**config.mk**
```make
export PLATFORM = asap7
export DESIGN_NAME = stream_mux
export DESIGN_NICKNAME = d
export VERILOG_FILES = /design/src/rtl/stream_mux_pkg.sv /design/src/rtl/stream_mux_rr_arbiter.sv /design/src/rtl/stream_mux.sv
export SDC_FILE = /design/constraint.sdc
export NUM_CORES = 1
export LEC_CHECK = 0
export ABC_CLOCK_PERIOD_IN_PS = 610
export BUFFER_PORTS_ARGS = -buffer_cell BUFx4_ASAP7_75t_R
export CAP_MARGIN = 0
export CORE_MARGIN = 1.2
export CORE_UTILIZATION = 48
export CORNER = BC
export DETAILED_ROUTE_END_ITERATION = 8
export GPL_TIMING_DRIVEN = 0
export PLACE_DENSITY = 0.87
export SYNTH_ARGS = -nofsm -noshare
export SYNTH_HDL_FRONTEND = slang
export SYNTH_SLANG_ARGS = --single-unit
```
**constraint.sdc**
```tcl
# times in ps, capacitances in fF
create_clock -name clk -period 610 [get_ports clk]
set_input_delay 61 -clock clk [delete_from_list [all_inputs] [get_ports clk]]
set_output_delay 61 -clock clk [all_outputs]
set_load 5 [all_outputs]
```
**src/rtl/stream_mux_pkg.sv**
```systemverilog
// Shared definitions for the stream_mux block: mode encodings and a constant-function
// helper for parameter checks.
package stream_mux_pkg;

  localparam logic MODE_FIXED = 1'b0;
  localparam logic MODE_RR    = 1'b1;

  // Ceiling log2, usable at elaboration time.
  function automatic int unsigned clog2(input int unsigned n);
    int unsigned r;
    r = 0;
    while ((32'd1 << r) < n) begin
      r++;
    end
    return r;
  endfunction

endpackage

```
**src/rtl/stream_mux_rr_arbiter.sv**
```systemverilog
// Round-robin arbiter: grants the first requester strictly after ptr, wrapping at N.
// The wrap is handled by scanning a doubled request vector with the low part masked off.
module stream_mux_rr_arbiter #(
  parameter int unsigned N     = 10,
  parameter int unsigned PTR_W = 4
) (
  input  logic [N-1:0]     req,
  input  logic [PTR_W-1:0] ptr,
  output logic [N-1:0]     gnt,
  output logic [PTR_W-1:0] idx
);

  logic [PTR_W-1:0] start;
  logic [2*N-1:0]   mask;
  logic [2*N-1:0]   cand;
  logic             found;

  assign start = (32'(ptr) >= N - 1) ? '0 : ptr + PTR_W'(1);

  always_comb begin
    mask = '0;
    for (int unsigned i = 0; i < 2 * N; i++) begin
      mask[i] = (i >= 32'(start));
    end
  end

  assign cand = {req, req} & mask;

  // Lowest set bit of the masked double vector is the next channel in rotation.
  always_comb begin
    gnt   = '0;
    idx   = '0;
    found = 1'b0;
    for (int unsigned i = 0; i < 2 * N; i++) begin
      if (cand[i] && !found) begin
        found        = 1'b1;
        gnt[i % N]   = 1'b1;
        idx          = PTR_W'(i % N);
      end
    end
  end

endmodule

```
**src/rtl/stream_mux.sv**
```systemverilog
// N-input stream selector with valid/ready flow control, fixed or round-robin channel choice,
// one registered output stage, source tagging and an out-of-range select flag.
module stream_mux
  import stream_mux_pkg::*;
#(
  parameter int unsigned WIDTH = 16,
  parameter int unsigned N_IN  = 10,
  parameter int unsigned SEL_W = 4
) (
  input  logic                  clk,
  input  logic                  rst,
  input  logic                  mode,
  input  logic [SEL_W-1:0]      sel,
  input  logic [N_IN*WIDTH-1:0] in_data,
  input  logic [N_IN-1:0]       in_valid,
  output logic [N_IN-1:0]       in_ready,
  output logic [WIDTH-1:0]      out_data,
  output logic [SEL_W-1:0]      out_src,
  output logic                  out_valid,
  input  logic                  out_ready,
  output logic                  sel_err
);

  if (N_IN < 2 || N_IN > 16) begin : gen_bad_n_in
    $error("stream_mux: N_IN must lie in 2..16");
  end
  if (SEL_W < clog2(N_IN)) begin : gen_bad_sel_w
    $error("stream_mux: SEL_W too narrow to index N_IN channels");
  end

  logic [WIDTH-1:0] data_q, data_d;
  logic [SEL_W-1:0] src_q, src_d;
  logic             valid_q, valid_d;
  logic [SEL_W-1:0] rr_ptr_q, rr_ptr_d;
  logic             err_q, err_d;

  logic             load;
  logic             sel_ok;
  logic             xfer;
  logic [N_IN-1:0]  fixed_gnt;
  logic [N_IN-1:0]  rr_gnt;
  logic [SEL_W-1:0] rr_idx;
  logic [N_IN-1:0]  gnt;
  logic [SEL_W-1:0] gnt_idx;
  logic [WIDTH-1:0] mux_data;

  assign load   = !valid_q || out_ready;
  assign sel_ok = 32'(sel) < N_IN;

  always_comb begin
    fixed_gnt = '0;
    for (int unsigned k = 0; k < N_IN; k++) begin
      fixed_gnt[k] = sel_ok && (32'(sel) == k) && in_valid[k];
    end
  end

  stream_mux_rr_arbiter #(
    .N     (N_IN),
    .PTR_W (SEL_W)
  ) u_rr_arbiter (
    .req (in_valid),
    .ptr (rr_ptr_q),
    .gnt (rr_gnt),
    .idx (rr_idx)
  );

  assign gnt     = (mode == MODE_RR) ? rr_gnt : fixed_gnt;
  assign gnt_idx = (mode == MODE_RR) ? rr_idx : sel;

  // Reset gating keeps any handshake from completing in the reset cycle.
  assign in_ready = rst ? '0 : (gnt & {N_IN{load}});
  assign xfer     = |in_ready;

  always_comb begin
    mux_data = '0;
    for (int unsigned k = 0; k < N_IN; k++) begin
      mux_data = mux_data | (in_data[k*WIDTH +: WIDTH] & {WIDTH{gnt[k]}});
    end
  end

  always_comb begin
    data_d   = data_q;
    src_d    = src_q;
    valid_d  = valid_q;
    rr_ptr_d = rr_ptr_q;
    err_d    = (mode == MODE_FIXED) && !sel_ok;
    if (load) begin
      valid_d = xfer;
      if (xfer) begin
        data_d = mux_data;
        src_d  = gnt_idx;
        if (mode == MODE_RR) begin
          rr_ptr_d = gnt_idx;
        end
      end
    end
  end

  always_ff @(posedge clk) begin
    if (rst) begin
      data_q   <= '0;
      src_q    <= '0;
      valid_q  <= 1'b0;
      rr_ptr_q <= SEL_W'(N_IN - 1);
      err_q    <= 1'b0;
    end else begin
      data_q   <= data_d;
      src_q    <= src_d;
      valid_q  <= valid_d;
      rr_ptr_q <= rr_ptr_d;
      err_q    <= err_d;
    end
  end

  assign out_data  = data_q;
  assign out_src   = src_q;
  assign out_valid = valid_q;
  assign sel_err   = err_q;

endmodule

```
==> reports/results.ini, run 1 <==
[clock_network]
clock_latency_ps=37
cts_hold_buf=0
cts_made_buffers=3
cts_resized=0
h-tree-depth=1
cts_setup_buffers=0
cts_root_buf=BUFx2
cts_tree=done
clockBufferDepth=2
path_clk_slew_ps=32
cts.sinks=26

[grt]
grt_usage_pct=13.72
grt_start_max_net_pins=16
overflow=0
grt_pass1_vias=5011
grt_pass1_wl_mm=2.567

[timing]
fin_skew_ps=2.695
drv_slew=0
finalSetupViolCount=0
fmax_mhz=2340
relSlewSlack_pct=77.31
post-route-period-util_pct=70.06
worst_slew_pin_slew_ps=72.61
fin_tns_setup_ps=0
min_period_ps=427.4
hold_viol_final=0
rsz0062_at_grt=no

[logic_synthesis]
ys.flop_type=DFFHQNx1
synthCells=392
syn_nets=570
netlist_area_um2=44.88
synth-seq-cells=26
ys_seq_area_share_pct=16.89
async_flop_share_pct=0
synth.distinct_cells=36
yosys_warnings=1
avgSynthCellArea_um2=0.1145

[cells_and_area]
syn2layout_area_growth_pct=52.05
diodes=0
final_nets=781
drive_gt1_share_pct=53.99
final_cells=672
layout_commonest_cell=BUFx4
final_cell_mix=BUFx4 (206), AO21x1 (47), AO22x1 (46), INVx1 (44), DFFHQNx1 (26)

[setup_path]
critPathArrivalTime_ps=366
end_kind=primary output
ff2ff_path_depth=12
startpoint_type=register
cp_max_fo=10
path_class=register to primary output
crit_required_ps=549

[drt]
detail_route.wl_per_cell_um=2.542
drt_iter0_drc=139
drc=0
vias=5224
first_pass_iters=4
wirelength_mm=1.708
ant_nets=0
vias_per_cell=7.774

[floorplan]
initial_core_util_pct=49.41
core_um2=90.83
rows=35
die_x_um=12.07
die_y_um=12.07
die-area_um2=145.7
pin_count=210

[power_and_ir_drop]
p_int_mw=0.1836
combPwrFrac_pct=61.8
peakVddDrop_mv=2.432
seqPwrFrac_pct=28.3
swShare_pct=34.92
clkPwrFrac_pct=9.9
switching_power_mw=0.09858
p_leak_nw=47.99
power_per_cell_area_mw_per_mm2=4137

[place]
portBuffers=206
dp.cells=668
routabilityCongestion=0.5972
hpwlAfterDp_mm=1.494

[run]
cap_viol_max_count=0

[worst_hold_path]
hold_class=primary input to register
hold_depth=2

[status]
outcome=completed

==> cell type report <==
cell class              instances  area [um2]
multi-input cells             289       32.37
plain buffers                  33       3.003
repair buffers                206       21.02
clock buffers                   3      0.2187
fillers                       507       22.60
well taps                      70       2.041
inverters                      44       1.925
flip-flops and latches         26       7.582
clock inverters                 1     0.07290
==> registers in the layout, indices dropped and copies added, names as in the netlist <==
signal,count
out_data,16
sel_err,1
out_src,4
out_valid,1
rr_ptr_q,4
==> routing by layer <==
metal,vias up,routed length (um),global-route usage [%]
M4,160,264,6.057
M5,0,210,9.200
M2,2594,566,29.80
M3,513,667,23.13
M7,-,0,0
M6,0,0,0
M1,1957,-,-
==> power by group through the flow <==
stage	Combinational (mW)	Sequential [mW]	Clock (mW)
after floorplan	0.106	0.0824	0
after global placement	0.172	0.0825	0
after detailed placement	0.173	0.0826	0
after CTS	0.174	0.0801	0.0276
after global routing	0.180	0.0805	0.0291
final	0.174	0.0800	0.0278
==> synthesized netlist by cell type, drive strengths merged, types with 7 or more instances <==
master	count	area [um2]
OR3	7	0.6269
AO21	48	4.214
DFFHQN	26	7.582
OA21	7	0.7144
AND4	15	1.531
AOI21	10	1.166
AND2	24	2.100
AND3	16	1.400
AND5	9	1.225
BUF	33	3.003
NAND2	8	0.7582
OR2	7	0.6124
OA211	18	2.100
NOR2	13	1.137
AO22	46	6.036
INV	44	1.925
AO222	17	2.974
OR4	21	2.143
==> cell families after synthesis <==
group           share of synthesized area, %
compound gates                         43.83
flops                                  16.89
buf+inv                                10.98
simple gates                           28.30
==> stage by stage <==
stage	worst slack [ps]	power [mW]	util, %	cell area, um2	hold WS, ps
after floorplan	253.4	0.1882	-	44.88	44.37
after global placement	212.5	0.2542	74.80	67.94	45.93
after detailed placement	209.4	0.2559	74.80	67.94	45.88
after CTS	187.0	0.2812	75.12	68.23	36.30
after global routing	172.6	0.2895	75.12	68.23	36.17
final	182.6	0.2823	75.12	68.23	36.47
==> worst max-delay path, cell delays in order, from the launching register on <==
cell	delay, ps
DFFHQNx1	44
BUFx6f	17
INVx1	18
OR3x2	34
AOI221x1	36
AND4x1	31
BUFx6f	17
AND3x1	23
OR2x2	16
BUFx2	21
BUFx2	27
AND2x2	18
BUFx4	21
==> final timing paths <==
path,start,endpoint,slack [ps]
min reg2reg,out_src[2],out_src[2],47
max reg2reg,rr_ptr_q[3],out_data[5],230
min,rst,out_src[2],36
max,rr_ptr_q[2],in_ready[6],183
(Power assumes the default switching activity.)
==> run 2, diff against run 1 <==
- ABC_AREA: unset -> 1
- ABC_CLOCK_PERIOD_IN_PS: 610 -> 360
- CORE_UTILIZATION: 48 -> 46
- PLACE_DENSITY: 0.87 -> 0.81
- clock period: 610 -> 360 ps (I/O delays scaled with it)
==> run 2 against run 1 <==
Effect of this change:
- the run now ends with setup timing unresolved
- critical endpoint is now out_data[0]
- area after synthesis is 42% higher
- critical path type is now register to register
- setup slack worse by 220 ps
- highest routed layer unchanged
- first-iteration DRC count rose by 2.2%
- largest cell class unchanged
- sequential share of layout area down 3.1 points
==> reports/results.ini, run 2 <==
[drt]
drc=0
first_pass_iters=5
vias=6130
vias_per_cell=6.729
wirelength_mm=1.963
ant_nets=0
drt_iter0_drc=142
detail_route.wl_per_cell_um=2.155

[power_and_ir_drop]
peakVddDrop_mv=3.116
swShare_pct=43.56
combPwrFrac_pct=70.4
clkPwrFrac_pct=8.3
seqPwrFrac_pct=21.3
p_int_mw=0.4052
switching_power_mw=0.3127
p_leak_nw=67.44
power_per_cell_area_mw_per_mm2=7592

[clock_network]
clockBufferDepth=2
cts_made_buffers=3
cts_tree=done
clock_latency_ps=40
h-tree-depth=1
cts_root_buf=BUFx4
path_clk_slew_ps=20
cts.sinks=26

[logic_synthesis]
netlist_area_um2=63.74
async_flop_share_pct=0
yosysMostFrequentCell=INVx1
yosys_warnings=1
yosys-top-cells-count=INVx1 (83), NAND2x1 (77), NOR2x1 (67)
synthCells=567
synth.distinct_cells=33
syn_nets=745
synth_top_area_share_pct=11.89
ys_seq_area_share_pct=11.89
synth-seq-cells=26
ys.flop_type=DFFHQNx1
yosysTopAreaCell=DFFHQNx1
ys_top_cells_by_area=DFFHQNx1 (12%), OAI21x1 (11%), NAND2x1 (11%), NAND3x1 (11%), NOR2x1 (9.2%)
avgSynthCellArea_um2=0.1124

[cells_and_area]
syn2layout_area_growth_pct=48.35
diodes=0
largest_reg_flops=16
layout_commonest_cell=BUFx4
final_cell_mix=BUFx4 (199), INVx1 (79), NAND2x1 (71), NOR2x1 (62), OAI21x1 (62)
finalInstanceArea_um2=94.57
final_cells=911
final_nets=1004
drive_gt1_share_pct=46.79

[floorplan]
rows=43
die-area_um2=200.8
die_x_um=14.17
core_um2=136.0
initial_core_util_pct=46.85
pin_count=210
die_y_um=14.17

[timing]
min_period_ps=393.3
relSlewSlack_pct=74.52
fmax_mhz=2543
setup_slack_ps=-33.31
post-route-period-util_pct=109.3
rsz0062_at_grt=yes
finalSetupViolCount=32
hold_viol_final=0
fin_skew_ps=2.090
worst_slew_pin_slew_ps=81.52
drv_slew=0

[place]
hpwlAfterDp_mm=1.651
dpl_cell_area_um2=87.26
portBuffers=205
dp.cells=858
routabilityCongestion=0.6735

[setup_path]
startpoint_type=register
cp_max_fo=10
r2r_slack_ps=-33
cp-startpoint=rr_ptr_q[2]
reg2reg_from=rr_ptr_q[2]
r2r_end=out_data[0]
ff2ff_path_depth=23
critPathCapture=out_data[0]
critPathArrivalTime_ps=427
path_class=register to register
crit_required_ps=394
end_kind=register

[worst_hold_path]
hold_depth=3
hold_class=primary input to register

[status]
violations=setup timing
outcome=complete, but fails checks

[grt]
grt_usage_pct=11.19
overflow=0
grt_pass1_wl_mm=2.847
grt_pass1_vias=5716
grt_start_max_net_pins=15

[run]
cap_viol_max_count=0

## run 2: cell types whose count changed after synthesis, sizes merged, moves of 16 or more
cell   previous run  this run
AOI22             0        16
INV              44        88
AO222            17         0
NAND2             8        81
AOI21            10        31
OAI21             0        62
NAND3             4        46
AO22             46         0
OA211            18         1
OR4              21         1
NOR2             13        82
AO21             48        19
## run 2: timing repair
action	CTS	global route
hold buffers	0	0
cloned	1	2
setup buffers	18	28
endpoints found under the setup margin	33	33
hold endpoints to repair	0	0
pin swaps	20	30
resized for setup	26	35
## run 2: routing by layer
layer / wire length, um / GRT usage [%] / vias to the layer above
M7: 0 / 0 / -
M6: 0 / 0 / 0
M5: 111 / 3.021 / 0
M4: 284 / 4.734 / 120
M3: 906 / 22.62 / 476
M2: 660 / 23.95 / 3157
M1: - / - / 2377
## run 2: critical path, cell delays in order, from the launching register on
cell      delay [ps]
DFFHQNx2          50
INVx2             14
OAI21x1           20
OAI21x1           25
OAI21x1           20
BUFx3             18
NAND3x2            9
NOR3x2            13
NAND3x2           12
BUFx6f            18
NAND2x2            7
AOI21x1           10
AOI21x1           13
AOI21x1           10
NAND2x1           12
NOR2x1            10
NAND2x1           11
NOR2x1            13
NAND2x2           16
NOR3x2            14
BUFx6f            19
BUFx12f           15
AO21x1            20
NOR2x2             7
## run 2: layout make-up
cell class | instances | area (um2)
clock buffer | 4 | 0.4228
sequential | 26 | 7.611
fill | 669 | 41.48
inverter | 88 | 4.024
timing repair buffer | 254 | 26.48
tap | 86 | 2.508
buffer | 27 | 3.076
multi-input combinational | 426 | 50.45
## run 2: kinds of logic (layout without fill, tap and decap cells)
kind of cell | after synthesis | in the layout | share of synthesized area [%]
buffers and inverters | 115 | 373 | 10.57
AO/OA/AOI/OAI | 150 | 150 | 29.00
flip-flops | 26 | 26 | 11.89
AND/OR/NAND/NOR | 276 | 276 | 48.54
## run 2: how the worst min path moves through the flow
stage                    start           to
finish                     rst  out_data[8]
global route               rst  out_data[8]
CTS                        rst  out_data[8]
detailed placement  out_src[3]   out_src[3]
global placement    out_src[1]   out_src[1]
floorplan           out_src[1]   out_src[1]
## run 2: power by group through the flow
stage	logic, mW	clock network (mW)	registers (mW)
2_1_floorplan	0.307	0	0.157
3_3_place_gp	0.444	0	0.158
3_5_place_dp	0.447	0	0.158
4_1_cts	0.465	0.0605	0.153
5_1_grt	0.524	0.0629	0.154
6_report	0.505	0.0597	0.153
## run 2: per-stage QoR
step | hold slack (ps) | TNS, ps | utilization [%] | worst slack, ps | power, mW
finish | 16.00 | -803.7 | 69.51 | -33.31 | 0.7179
global route | 17.47 | -1263 | 69.51 | -47.68 | 0.7410
CTS | 15.11 | -740.5 | 66.35 | -30.09 | 0.6786
detailed placement | 36.40 | -827.7 | 64.14 | -49.88 | 0.6047
global placement | 36.21 | -720.5 | 64.14 | -41.83 | 0.6015
floorplan | 35.15 | -327.7 | - | -18.20 | 0.4638
